$ cat src/rtl/fetch_sequencer_pkg.sv
// Shared types and widths for the instruction fetch path.
package fetch_pkg;
   localparam int WORD_BYTES = 4;
   localparam int ADDR_W     = 16;
   localparam int INST_W     = 16;

   typedef enum logic [1:0] {FETCH, HOLD, FAULT} fetch_state_t;

   typedef struct packed {
      logic [ADDR_W-1:0] pc;
      logic [INST_W-1:0] inst;
   } fetch_entry_t;
endpackage

$ cat src/rtl/fetch_sequencer_fifo.sv
// Prefetch FIFO of {pc, inst}; flush wins over push/pop, push allowed when full if popping.
module fetch_fifo
   import fetch_pkg::*;
#(
   parameter int DEPTH = 4
) (
   input  logic         clk,
   input  logic         rst_n,
   input  logic         push_i,
   input  logic         pop_i,
   input  logic         flush_i,
   input  fetch_entry_t data_i,
   output fetch_entry_t head_o,
   output logic         full_o,
   output logic         empty_o
);
   localparam int AW = $clog2(DEPTH);

   fetch_entry_t   mem_q [DEPTH];
   logic [AW:0]    wr_q, rd_q;
   logic           do_push, do_pop;

   assign empty_o = (wr_q == rd_q);
   assign full_o  = (wr_q[AW] != rd_q[AW]) && (wr_q[AW-1:0] == rd_q[AW-1:0]);
   assign do_pop  = pop_i && !empty_o;
   assign do_push = push_i && (!full_o || do_pop);
   // Head comes straight from register storage, so it reads 0 out of reset.
   assign head_o  = mem_q[rd_q[AW-1:0]];

   always_ff @(posedge clk or negedge rst_n) begin
      if (!rst_n) begin
         wr_q <= '0;
         rd_q <= '0;
         for (int i = 0; i < DEPTH; i++) mem_q[i] <= '0;
      end else if (flush_i) begin
         wr_q <= '0;
         rd_q <= '0;
      end else begin
         if (do_push) begin
            mem_q[wr_q[AW-1:0]] <= data_i;
            wr_q                <= wr_q + {{AW{1'b0}}, 1'b1};
         end
         if (do_pop) rd_q <= rd_q + {{AW{1'b0}}, 1'b1};
      end
   end
endmodule

$ cat src/rtl/fetch_sequencer.sv
// Fetch controller: PC, fault FSM and prefetch FIFO feeding decode.
// Optional FETCH_BYPASS_EN: zero-latency delivery when the FIFO is empty.
module fetch_sequencer
   import fetch_pkg::*;
#(
   parameter int                MEM_SIZE = 1024,
   parameter int                DEPTH    = 4,
   parameter logic [ADDR_W-1:0] RESET_PC = 16'h0000
) (
   input  logic              clk,
   input  logic              rst_n,
   input  logic              run,
   output logic [ADDR_W-1:0] imem_addr,
   input  logic [INST_W-1:0] imem_data,
   input  logic              redirect_valid,
   input  logic [ADDR_W-1:0] redirect_pc,
   output logic              inst_valid,
   input  logic              inst_ready,
   output logic [INST_W-1:0] inst,
   output logic [ADDR_W-1:0] inst_pc,
   output logic              fetch_fault,
   output logic [ADDR_W-1:0] fault_pc
);
   fetch_state_t      state_q;
   logic [ADDR_W-1:0] pc_q, fault_pc_q;
   logic              full, empty, oob, fetch, push, pop, bypass;
   fetch_entry_t      head, entry;

   // 17-bit sum so a PC near 16'hFFFF cannot wrap past the check.
   assign oob         = ({1'b0, pc_q} + 17'd3) >= 17'(MEM_SIZE);
   assign fetch_fault = (state_q == FAULT);
   assign fault_pc    = fault_pc_q;
   assign imem_addr   = pc_q;
   assign pop         = inst_ready && !empty;
   assign fetch       = run && !fetch_fault && !redirect_valid && !oob && (!full || pop);

`ifdef FETCH_BYPASS_EN
   assign bypass = fetch && empty;
`else
   assign bypass = 1'b0;
`endif

   // A bypassed instruction consumed this cycle never enters the FIFO.
   assign push       = fetch && !(bypass && inst_ready);
   assign entry.pc   = pc_q;
   assign entry.inst = imem_data;
   assign inst_valid = !empty || bypass;
   assign inst       = bypass ? imem_data : head.inst;
   assign inst_pc    = bypass ? pc_q : head.pc;

   fetch_fifo #(.DEPTH(DEPTH)) u_fifo (
      .clk     (clk),
      .rst_n   (rst_n),
      .push_i  (push),
      .pop_i   (pop),
      .flush_i (redirect_valid),
      .data_i  (entry),
      .head_o  (head),
      .full_o  (full),
      .empty_o (empty)
   );

   always_ff @(posedge clk or negedge rst_n) begin
      if (!rst_n) begin
         state_q    <= FETCH;
         pc_q       <= RESET_PC;
         fault_pc_q <= '0;
      end else if (redirect_valid) begin
         if (redirect_pc[1:0] != 2'b00) begin
            state_q    <= FAULT;
            fault_pc_q <= redirect_pc;
         end else begin
            state_q <= run ? FETCH : HOLD;
            pc_q    <= redirect_pc;
         end
      end else if (state_q != FAULT) begin
         if (run && oob) begin
            state_q    <= FAULT;
            fault_pc_q <= pc_q;
         end else begin
            state_q <= run ? FETCH : HOLD;
            if (fetch) pc_q <= pc_q + ADDR_W'(WORD_BYTES);
         end
      end
   end
endmodule

$ cat config.mk
export PLATFORM = ihp-sg13g2
export DESIGN_NAME = fetch_sequencer
export DESIGN_NICKNAME = d
export VERILOG_FILES = /design/src/rtl/fetch_sequencer_pkg.sv /design/src/rtl/fetch_sequencer_fifo.sv /design/src/rtl/fetch_sequencer.sv
export SDC_FILE = /design/constraint.sdc
export NUM_CORES = 1
export LEC_CHECK = 0
export BUFFER_PORTS_ARGS = -buffer_cell sg13g2_buf_2
export CAP_MARGIN = 25
export CORE_ASPECT_RATIO = 0.9
export CORE_MARGIN = 20
export CORE_UTILIZATION = 50
export CTS_CLUSTER_DIAMETER = 120
export DETAILED_ROUTE_END_ITERATION = 8
export PLACE_DENSITY = 0.72
export SLEW_MARGIN = 20
export SYNTH_ARGS = -nofsm -noshare
export SYNTH_HDL_FRONTEND = slang
export SYNTH_HIERARCHICAL = 1
export SYNTH_SLANG_ARGS = --single-unit
$ cat constraint.sdc
create_clock -name clk -period 2.5 [get_ports clk]
set_input_delay 0.375 -clock clk [delete_from_list [all_inputs] [get_ports clk]]
set_output_delay 0.375 -clock clk [all_outputs]
set_load 0.01 [all_outputs]
==> results of run 1 <==
## layer usage
| layer | share of wire | global-route usage | routed length (µm) | vias up |
|---|---|---|---|---|
| Metal2 | 0.52 | 0.208 | 14600 | 2679 |
| Metal4 | 0.028 | 0.00266 | 779 | 0 |
| Metal3 | 0.45 | 0.140 | 12900 | 119 |
| Metal1 | - | - | - | 2769 |
| Metal5 | 0 | 0 | 0 | - |
## registers in the layout, summed over array words and instances (netlist names)
signal / flops
u_fifo/wr_q: 3
u_fifo/rd_q: 3
u_fifo/mem_q: 128
imem_addr: 16
state_q: 2
fault_pc: 16
## cells by family after synthesis
group,Yosys count
DFF,168
buffers and inverters,60
xor gates and xnor gates,4
muxes,161
and+or+nand+nor,107
AOI/OAI and AO/OA,93
## synthesized netlist by cell type (4+ instances only)
| cell type | n | share of area |
|---|---|---|
| or3_1 | 7 | 0.0062 |
| and4_1 | 4 | 0.0040 |
| nand2b_1 | 8 | 0.0050 |
| mux4_1 | 32 | 0.085 |
| nor4_1 | 4 | 0.0030 |
| buf_2 | 8 | 0.0050 |
| nor3_1 | 4 | 0.0025 |
| buf_8 | 9 | 0.015 |
| nand2_1 | 26 | 0.013 |
| o21ai_1 | 36 | 0.023 |
| nand3_1 | 7 | 0.0044 |
| a22oi_1 | 6 | 0.0045 |
| buf_1 | 18 | 0.0091 |
| a21oi_1 | 38 | 0.024 |
| dfrbpq_1 | 168 | 0.57 |
| nor2_1 | 13 | 0.0065 |
| mux2_1 | 129 | 0.16 |
| and2_1 | 4 | 0.0025 |
| or2_1 | 14 | 0.0088 |
| a221oi_1 | 9 | 0.0091 |
| inv_1 | 22 | 0.0083 |
## critical path, stage by stage (launching register included)
cell and delay [ps]:
dfrbpq_1 270, xnor2_1 150, and3_1 190, nand2b_1 140, a221oi_1 230, nand2_1 100
a21oi_1 160, nand2_1 120, nor4_1 160, buf_1 170, buf_1 280, mux2_1 220
## power by group through the flow
| stage | sequential [mW] | combinational [mW] | clock [mW] |
|---|---|---|---|
| floorplan | 3.82 | 0.0985 | 0 |
| global placement | 3.79 | 0.321 | 0 |
| detailed placement | 3.79 | 0.332 | 0 |
| CTS | 3.76 | 0.334 | 2.80 |
| global route | 3.77 | 0.367 | 2.92 |
| finish | 3.76 | 0.330 | 2.79 |
## timing repair
item	CTS	global route
resized for setup	0	4
setup buffers	0	4
endpoints found under the hold margin	0	0
setup endpoints to repair	0	52
## placed cells by master, fill, tap and decap left out, types with 4 or more instances in the layout
cell type	instances
nand3_1	7
buf_2	112
a21oi_1	38
mux4_1	32
buf_8	34
buf_16	16
a22oi_1	6
nor2_1	13
nand2b_1	8
or3_1	7
nor4_1	4
buf_1	83
inv_1	30
nand2_1	26
mux2_1	129
and2_1	4
a221oi_1	9
dfrbpq_1	168
nor3_1	4
o21ai_1	36
and4_1	4
or2_1	14
## layout make-up
cell class | instances | area [µm²]
inverters | 22 | 120
repair buffers | 196 | 1640
fillers | 1295 | 10600
clock buffers | 49 | 1500
multi-input cells | 365 | 5580
clock inverters | 8 | 43.5
flip-flops and latches | 168 | 8230
## worst paths after layout
| path | start | end | slack, ps |
|---|---|---|---|
| setup reg to reg | u_fifo/wr_q[0] | u_fifo/mem_q[91] | 190 |
| hold / removal | run | state_q[0] | 170 |
| setup / recovery | u_fifo/wr_q[0] | u_fifo/mem_q[91] | 190 |
| min in group asynchronous | rst_n | u_fifo/mem_q[83] | 250 |
| max in group asynchronous | rst_n | u_fifo/mem_q[8] | 1560 |
| hold reg to reg | fault_pc[11] | fault_pc[11] | 310 |
==> reports/results.ini, run 1 <==
[power]
clkPwrFrac = 0.405
p_leak_nw = 788
switching_share = 0.165
p_comb_frac = 0.048
seqPwrFrac = 0.547
ir_drop_mv = 12.0
p_switching_mw = 1.14
p_total_mw = 6.88
powerDensity_nw_per_um2 = 402
p_int_mw = 5.74

[worst_setup_path]
startpoint_type = register
crit_type = reg -> reg
worstRegToRegCells = 11
crit_required_ps = 2750
cp.arrival_ps = 2550
crit_fanout = 8
endpoint_kind = register

[clock_network]
ctsHtreeMaxLevel = 5
cts_buffer_depth = 3
clk_pin_slew_ps = 30
clock_latency_ps = 370
cts_buffers = 49
postCtsHoldBufs = 0
cts.sinks = 168
cts_tree = built
cts_root_buf = buf_8

[cells_and_area]
drive_gt1_frac = 0.212
fin_area_um2 = 17100
num_antenna_cells = 0
area_growth_pct = 18.7
fin_util = 0.618
instances_no_fill = 808
nNetsFinal = 839

[timing]
finalClockSkew_ps = 4.37
hold_viol_final = 0
finalCritPeriodShare = 0.923
worst_slew_pin_slew_ps = 440
fin_hold_ws_ps = 166
slew_headroom = 0.825
finalSetupViolCount = 0
max_freq_mhz = 433
slew_viol_final = 0
drv_fanout = 1
period_minus_slack_ps = 2310
final.setup.worst_slack_ps = 192
tns_ps = 0
rsz0062_at_grt = false

[yosys]
synth_xor_area_frac = 0.00403
syn_inst = 593
muxShareOfSynthArea = 0.247
yosys_warnings = 4
syn_avg_cell_area_um2 = 24.3
synthSimpleGateAreaFrac = 0.0719
syn_nets = 630
syn_area_um2 = 14400
synth_flop_cell = dfrbpq_1
synth-compound-area-share = 0.0639
synth.distinct_cells = 35
synth_comb_area_leader = multiplexers
seq_area_frac_synth = 0.571
ys_seq_elements = 168

[placement]
io_buffers = 102
gp_congestion = 0.537
pre_cts_slack_ps = 117
place_inst = 747
dp_hpwl_mm = 20.9
place_area_um2 = 15500

[grt]
grt_usage = 0.0856
grt_antenna_before_repair = 0
grt_overflow = 0
grt_pass1_wl_mm = 43.3
grt_pass1_vias = 6026
grt_start_max_net_pins = 17

[floorplan]
num_io_pins = 103
start_util = 0.521
tap_cells = 0
die_w_um = 219
die_h_um = 201
die_area_um2 = 44000
coreArea_um2 = 27700
num_rows = 41

[route]
drt_iter0_markers = 302
ant_nets = 0
drt-vias-per-instance = 6.89
routed_wl_mm = 28.3
avgRoutedWirePerCell_um = 35.0
drc = 0
vias = 5567
first_pass_iters = 4

[hold_path]
holdPathStages = 2
hold_path_class = in -> reg

[run_status]
status = finished, violations left
violations = fanout limit

[flow_run]
maxCapViolCount = 0

(Power assumes the default switching activity.)
==> inputs of run 2 (changes only) <==
==> constraint.sdc (replaced) <==
create_clock -name clk -period 2.5 [get_ports clk]
set_input_delay 0.375 -clock clk [delete_from_list [all_inputs] [get_ports clk]]
set_output_delay 0.375 -clock clk [all_outputs]
set_load 0.05 [all_outputs]
==> run 2 against run 1 <==
Maximum frequency rose by 0.35%. Worst hold slack got worse by 5.1 ps. Final area rose by 0.34%. Via count fell by 0.66%. First-iteration DRC count rose by 7.3%. Worst setup slack improved by 8.0 ps. Count of clock-buffer cells in the layout did not move. The run still ends with fanout limit unresolved. Critical path depth fell by 5. Die area did not move.
==> reports/results.ini, run 2 (synthesis results as in run 1) <==
[clock_network]
clock_latency_ps = 380  ; was 370 ps
cts.sinks = 168  ; unchanged
cts_root_buf = buf_8  ; unchanged
ctsHtreeMaxLevel = 5  ; unchanged
cts_tree = built  ; unchanged
clk_pin_slew_ps = 30  ; about the same
cts_buffer_depth = 3  ; unchanged
cts_buffers = 49  ; unchanged

[cells_and_area]
area_growth_pct = 19.1  ; was 18.7%
regArea_um2 = 8230  ; unchanged
n_fill_cell = 1310  ; was 1295
final_cell_mix = dfrbpq_1, mux2_1, buf_2  ; unchanged
largest_reg_flops = 128  ; unchanged
nNetsFinal = 839  ; unchanged
num_antenna_cells = 0  ; unchanged
drive_gt1_frac = 0.215  ; was 0.212
fin_area_um2 = 17200  ; was 17100 µm²
layout_commonest_cell = dfrbpq_1  ; unchanged
top_register = u_fifo/mem_q  ; unchanged
multi_input_area_um2 = 5590  ; was 5580 µm²
instances_no_fill = 808  ; unchanged

[placement]
gp_congestion = 0.539  ; was 0.537
place_area_um2 = 15600  ; was 15500 µm²
io_buffers = 102  ; unchanged
pre_cts_slack_ps = 145  ; was 117 ps
place_inst = 749  ; was 747
dp_hpwl_mm = 20.7  ; was 20.9 mm

[power]
ir_drop_mv = 5.04  ; was 12.0 mV
p_leak_nw = 781  ; was 788 nW
powerDensity_nw_per_um2 = 407  ; was 402 nW/µm²

[timing]
tns_ps = 0  ; unchanged
period_minus_slack_ps = 2300  ; was 2310 ps
hold_viol_final = 0  ; unchanged
finalCritPeriodShare = 0.920  ; was 0.923
drv_fanout = 1  ; unchanged
final.setup.worst_slack_ps = 200  ; was 192 ps
slew_headroom = 0.832  ; was 0.825
worst_slew_pin_slew_ps = 422  ; was 440 ps
rsz0062_at_grt = false  ; unchanged
slew_viol_final = 0  ; unchanged
finalSetupViolCount = 0  ; unchanged
max_freq_mhz = 435  ; was 433 MHz
finalClockSkew_ps = 11.0  ; was 4.37 ps

[hold_path]
hp-start = run  ; unchanged
whs_endpoint = state_q[0]  ; unchanged
holdPathStages = 2  ; unchanged
hold_path_class = in -> reg  ; unchanged

[worst_setup_path]
endpoint_kind = primary output  ; was register
crit_fanout = 8  ; unchanged
crit_required_ps = 2120  ; was 2750 ps
r2r_start = u_fifo/wr_q[0]  ; unchanged
r2r-end = u_fifo/mem_q[112]  ; was u_fifo/mem_q[91]
worstRegToRegCells = 11  ; unchanged
r2r_slack_ps = 210  ; was 190 ps
crit_type = reg -> out  ; was reg -> reg
startpoint_type = register  ; unchanged
cp.arrival_ps = 1920  ; was 2550 ps

[floorplan]
start_util = 0.521  ; unchanged
coreArea_um2 = 27700  ; unchanged
num_io_pins = 103  ; unchanged
die_w_um = 219  ; unchanged
num_rows = 41  ; unchanged
die_area_um2 = 44000  ; unchanged
die_h_um = 201  ; unchanged
tap_cells = 0  ; unchanged

[grt]
grt_pass1_vias = 6019  ; was 6026
grt_usage = 0.0849  ; was 0.0856
grt_overflow = 0  ; unchanged
grt_pass1_wl_mm = 43.0  ; was 43.3 mm
grt_start_max_net_pins = 17  ; unchanged
grt_antenna_before_repair = 0  ; unchanged

[route]
drt-vias-per-instance = 6.84  ; was 6.89
routed_wl_mm = 27.9  ; was 28.3 mm
avgRoutedWirePerCell_um = 34.5  ; was 35.0 µm
vias = 5530  ; was 5567
drt_iter0_markers = 324  ; was 302
wl_metal2_mm = 14.5  ; was 14.6 mm
first_pass_iters = 5  ; was 4
metal4WireLength_um = 548  ; was 779 µm
ant_nets = 0  ; unchanged
metal3_length_mm = 12.9  ; about the same
drc = 0  ; unchanged

[run_status]
violations = fanout limit  ; unchanged
status = finished, violations left  ; unchanged

[flow_run]
maxCapViolCount = 0  ; unchanged

==> run 2: changes by cell type in the layout (fill, tap and decap cells not counted) <==
cell / before / now
buf_1: 83 / 81
buf_2: 112 / 111
buf_8: 34 / 37
nor4_1: 4 / 3
nor4_2: 3 / 4
==> run 2: per-layer routing <==
layer	track usage	share of wire	vias up
Metal3	0.139	0.46	92
Metal4	0	0.020	0
Metal1	-	-	2768
Metal2	0.209	0.52	2670
Metal5	0	0	-
==> run 2: where the power goes <==
group / internal [mW] / switching [mW]
Combinational: 0.123 / 0.311
Sequential: 3.72 / 0.0513
Clock: 1.91 / 0.889
Total: 5.75 / 1.25
==> run 2: worst max path at each step <==
stage / endpoint / slack, ps / startpoint
after global placement: u_fifo/mem_q[59] / 230 / u_fifo/wr_q[0]
final: inst[12] / 200 / u_fifo/rd_q[1]
after CTS: u_fifo/mem_q[60] / 140 / u_fifo/wr_q[0]
after detailed placement: u_fifo/mem_q[60] / 150 / u_fifo/wr_q[0]
after global routing: u_fifo/mem_q[3] / 3 / u_fifo/wr_q[0]
after floorplan: u_fifo/mem_q[114] / 500 / u_fifo/rd_q[0]
==> run 2: final cells by class <==
type,instances,area share
Inverter,22,0.00697
Sequential cell,168,0.479
Multi-Input combinational cell,365,0.325
Clock inverter,8,0.00254
Timing Repair Buffer,196,0.0984
Clock buffer,49,0.0876
==> run 2: repair_timing <==
action / 4_1_cts / 5_1_grt
gates resized for setup: 0 / 3
hold buffers: 0 / 0
endpoints found under the setup margin: 0 / 69
setup buffers: 0 / 2
==> run 2: critical path: stages (launching register included) <==
cell,delay (ps)
dfrbpq_1,200
buf_1,210
buf_1,240
buf_1,270
buf_1,290
mux4_1,200
buf_2,150
==> run 2: through the flow <==
stage	hold WS, ps	total power, mW	utilization
floorplan	299	4.02	-
global placement	290	4.22	0.563
detailed placement	301	4.23	0.563
CTS	144	7.01	0.619
global route	138	7.18	0.621
finish	161	7.00	0.621
==> inputs of run 3 (changes only) <==
- BUFFER_PORTS_ARGS: -buffer_cell sg13g2_buf_2 -> not set
- DONT_BUFFER_PORTS: not set -> 1
- PLACE_DENSITY: 0.72 -> 0.68
- SLEW_MARGIN: 20 -> 30
==> run 3 against run 2 <==
The flow still finishes with violations (fanout limit). Worst setup slack gained 5.1 ps. Global-route usage shrank 0.49 points. Maximum frequency grew 0.22%. Sequential share of layout area grew 3.7 points. Worst hold slack lost 98 ps. Final area shrank 7.1%. Die area is the same. Critical endpoint is now u_fifo/mem_q[45]. Largest power group unchanged.
==> reports/results.ini, run 3 (synthesis results as in run 1) <==
[route]
ant_nets = 0  ; unchanged
drt_iter0_markers = 317  ; was 324
vias = 5033  ; was 5530
first_pass_iters = 4  ; was 5
drc = 0  ; unchanged
drt-vias-per-instance = 7.47  ; was 6.84
avgRoutedWirePerCell_um = 38.6  ; was 34.5 µm
routed_wl_mm = 26.0  ; was 27.9 mm

[grt]
grt_antenna_before_repair = 0  ; unchanged
use_metal2 = 0.191  ; was 0.209
grt_pass1_wl_mm = 40.0  ; was 43.0 mm
grt_overflow = 0  ; unchanged
grt_pass1_vias = 5410  ; was 6019
grtUsagemetal4 = 0  ; unchanged
grt_start_max_net_pins = 169  ; was 17
grt_usage = 0.0800  ; was 0.0849
use_metal3 = 0.135  ; was 0.139
busiest_layer = Metal2  ; unchanged

[placement]
io_buffers = 0  ; was 102
dp_hpwl_mm = 18.6  ; was 20.7 mm
gp_congestion = 0.553  ; was 0.539
pre_cts_slack_ps = 136  ; was 145 ps
place_inst = 615  ; was 749

[hold_path]
hold_path_class = in -> reg  ; unchanged
hp-start = run  ; unchanged

[timing]
worst_slew_pin_slew_ps = 473  ; was 422 ps
slew_headroom = 0.811  ; was 0.832
tns_ps = 0  ; unchanged
finalClockSkew_ps = 7.77  ; was 11.0 ps
drv_fanout = 1  ; unchanged
finalSetupViolCount = 0  ; unchanged
rsz0062_at_grt = false  ; unchanged
period_minus_slack_ps = 2290  ; was 2300 ps
fin_hold_ws_ps = 62.6  ; was 161 ps
max_freq_mhz = 436  ; was 435 MHz
final.setup.worst_slack_ps = 205  ; was 200 ps
hold_viol_final = 0  ; unchanged
slew_viol_final = 0  ; unchanged
finalCritPeriodShare = 0.918  ; was 0.920

[cells_and_area]
num_antenna_cells = 0  ; unchanged
drive_gt1_frac = 0.102  ; was 0.215
nNetsFinal = 705  ; was 839
top_register = u_fifo/mem_q  ; unchanged
layout_commonest_cell = dfrbpq_1  ; unchanged
instances_no_fill = 674  ; was 808
final_cell_mix = dfrbpq_1, mux2_1, buf_1  ; was dfrbpq_1, mux2_1, buf_2
area_growth_pct = 10.6  ; was 19.1%
largest_reg_flops = 128  ; unchanged

[worst_setup_path]
endpoint_kind = register  ; was primary output
crit_fanout = 8  ; unchanged
cp-startpoint = u_fifo/wr_q[0]  ; was u_fifo/rd_q[1]
startpoint_type = register  ; unchanged
cp.arrival_ps = 2540  ; was 1920 ps
r2r_slack_ps = 210  ; about the same
crit_type = reg -> reg  ; was reg -> out
r2r_start = u_fifo/wr_q[0]  ; unchanged
crit_required_ps = 2750  ; was 2120 ps

[clock_network]
cts.sinks = 168  ; unchanged
clk_pin_slew_ps = 30  ; about the same
cts_tree = built  ; unchanged
cts_buffer_depth = 3  ; unchanged
cts_buffers = 49  ; unchanged
ctsHtreeMaxLevel = 5  ; unchanged
clock_latency_ps = 370  ; was 380 ps
cts_root_buf = buf_8  ; unchanged

[floorplan]
die_area_um2 = 44000  ; unchanged
num_io_pins = 103  ; unchanged
num_rows = 41  ; unchanged
die_w_um = 219  ; unchanged
tap_cells = 0  ; unchanged
start_util = 0.521  ; unchanged
coreArea_um2 = 27700  ; unchanged
die_h_um = 201  ; unchanged

[power]
p_leak_nw = 849  ; was 781 nW
ir_drop_mv = 3.22  ; was 5.04 mV
powerDensity_nw_per_um2 = 430  ; was 407 nW/µm²
p_total_mw = 6.85  ; was 7.00 mW

[flow_run]
maxCapViolCount = 0  ; unchanged

[run_status]
status = finished, violations left  ; unchanged
violations = fanout limit  ; unchanged

run 3: changes by cell type in the layout (fill, tap and decap cells not counted), sizes merged:
cell / before / now
buf: 245 / 111
run 3: metal layers:
metal,share of wire,wire [µm],vias up
Metal1,-,-,2496
Metal2,0.50,13000,2429
Metal3,0.48,12400,102
Metal4,0.022,571,6
Metal5,0.00050,13,-
run 3: worst max-delay path, cell delays in order, from the launching register on:
cell and delay [ps]:
dfrbpq_1 270, xnor2_1 140, and3_1 190, nand2b_1 120, a221oi_1 230, nand2_1 100, a21oi_1 180, nand2b_1 180
nor4_2 130, buf_1 240, buf_2 210, mux2_1 190
run 3: cell type report:
cell class	instances	area [µm²]
Fill cell	1331	11700
Sequential cell	168	8230
Multi-Input combinational cell	365	5580
Clock buffer	49	1500
Timing Repair Buffer	62	475
Inverter	22	120
Clock inverter	8	43.5
run 3: final timing paths:
check                                        end  depth (start not counted)
worst max-delay path            u_fifo/mem_q[45]                         11
worst min-delay path                  state_q[0]                          1
worst max register to register  u_fifo/mem_q[45]                         11
worst min register to register  u_fifo/mem_q[70]                          1
max in group asynchronous             state_q[0]                          0
min in group asynchronous       u_fifo/mem_q[83]                          0
run 3: power breakdown:
group / switching (mW) / total, mW / internal [mW]
Combinational: 0.185 / 0.251 / 0.0652
Sequential: 0.104 / 3.82 / 3.72
Clock: 0.872 / 2.78 / 1.91
Total: 1.16 / 6.85 / 5.69
run 3: stage by stage:
step                cell area, µm²  utilization
finish                       15900        0.576
global route                 15900        0.576
CTS                          15900        0.575
detailed placement           14400        0.519
global placement             14400        0.519
floorplan                    14400            -
run 3: what timing repair did:
action                     in CTS  in global routing
setup endpoints to repair       0                 55
resized for setup               0                  6
hold buffers                    0                  0
setup buffers                   0                  2
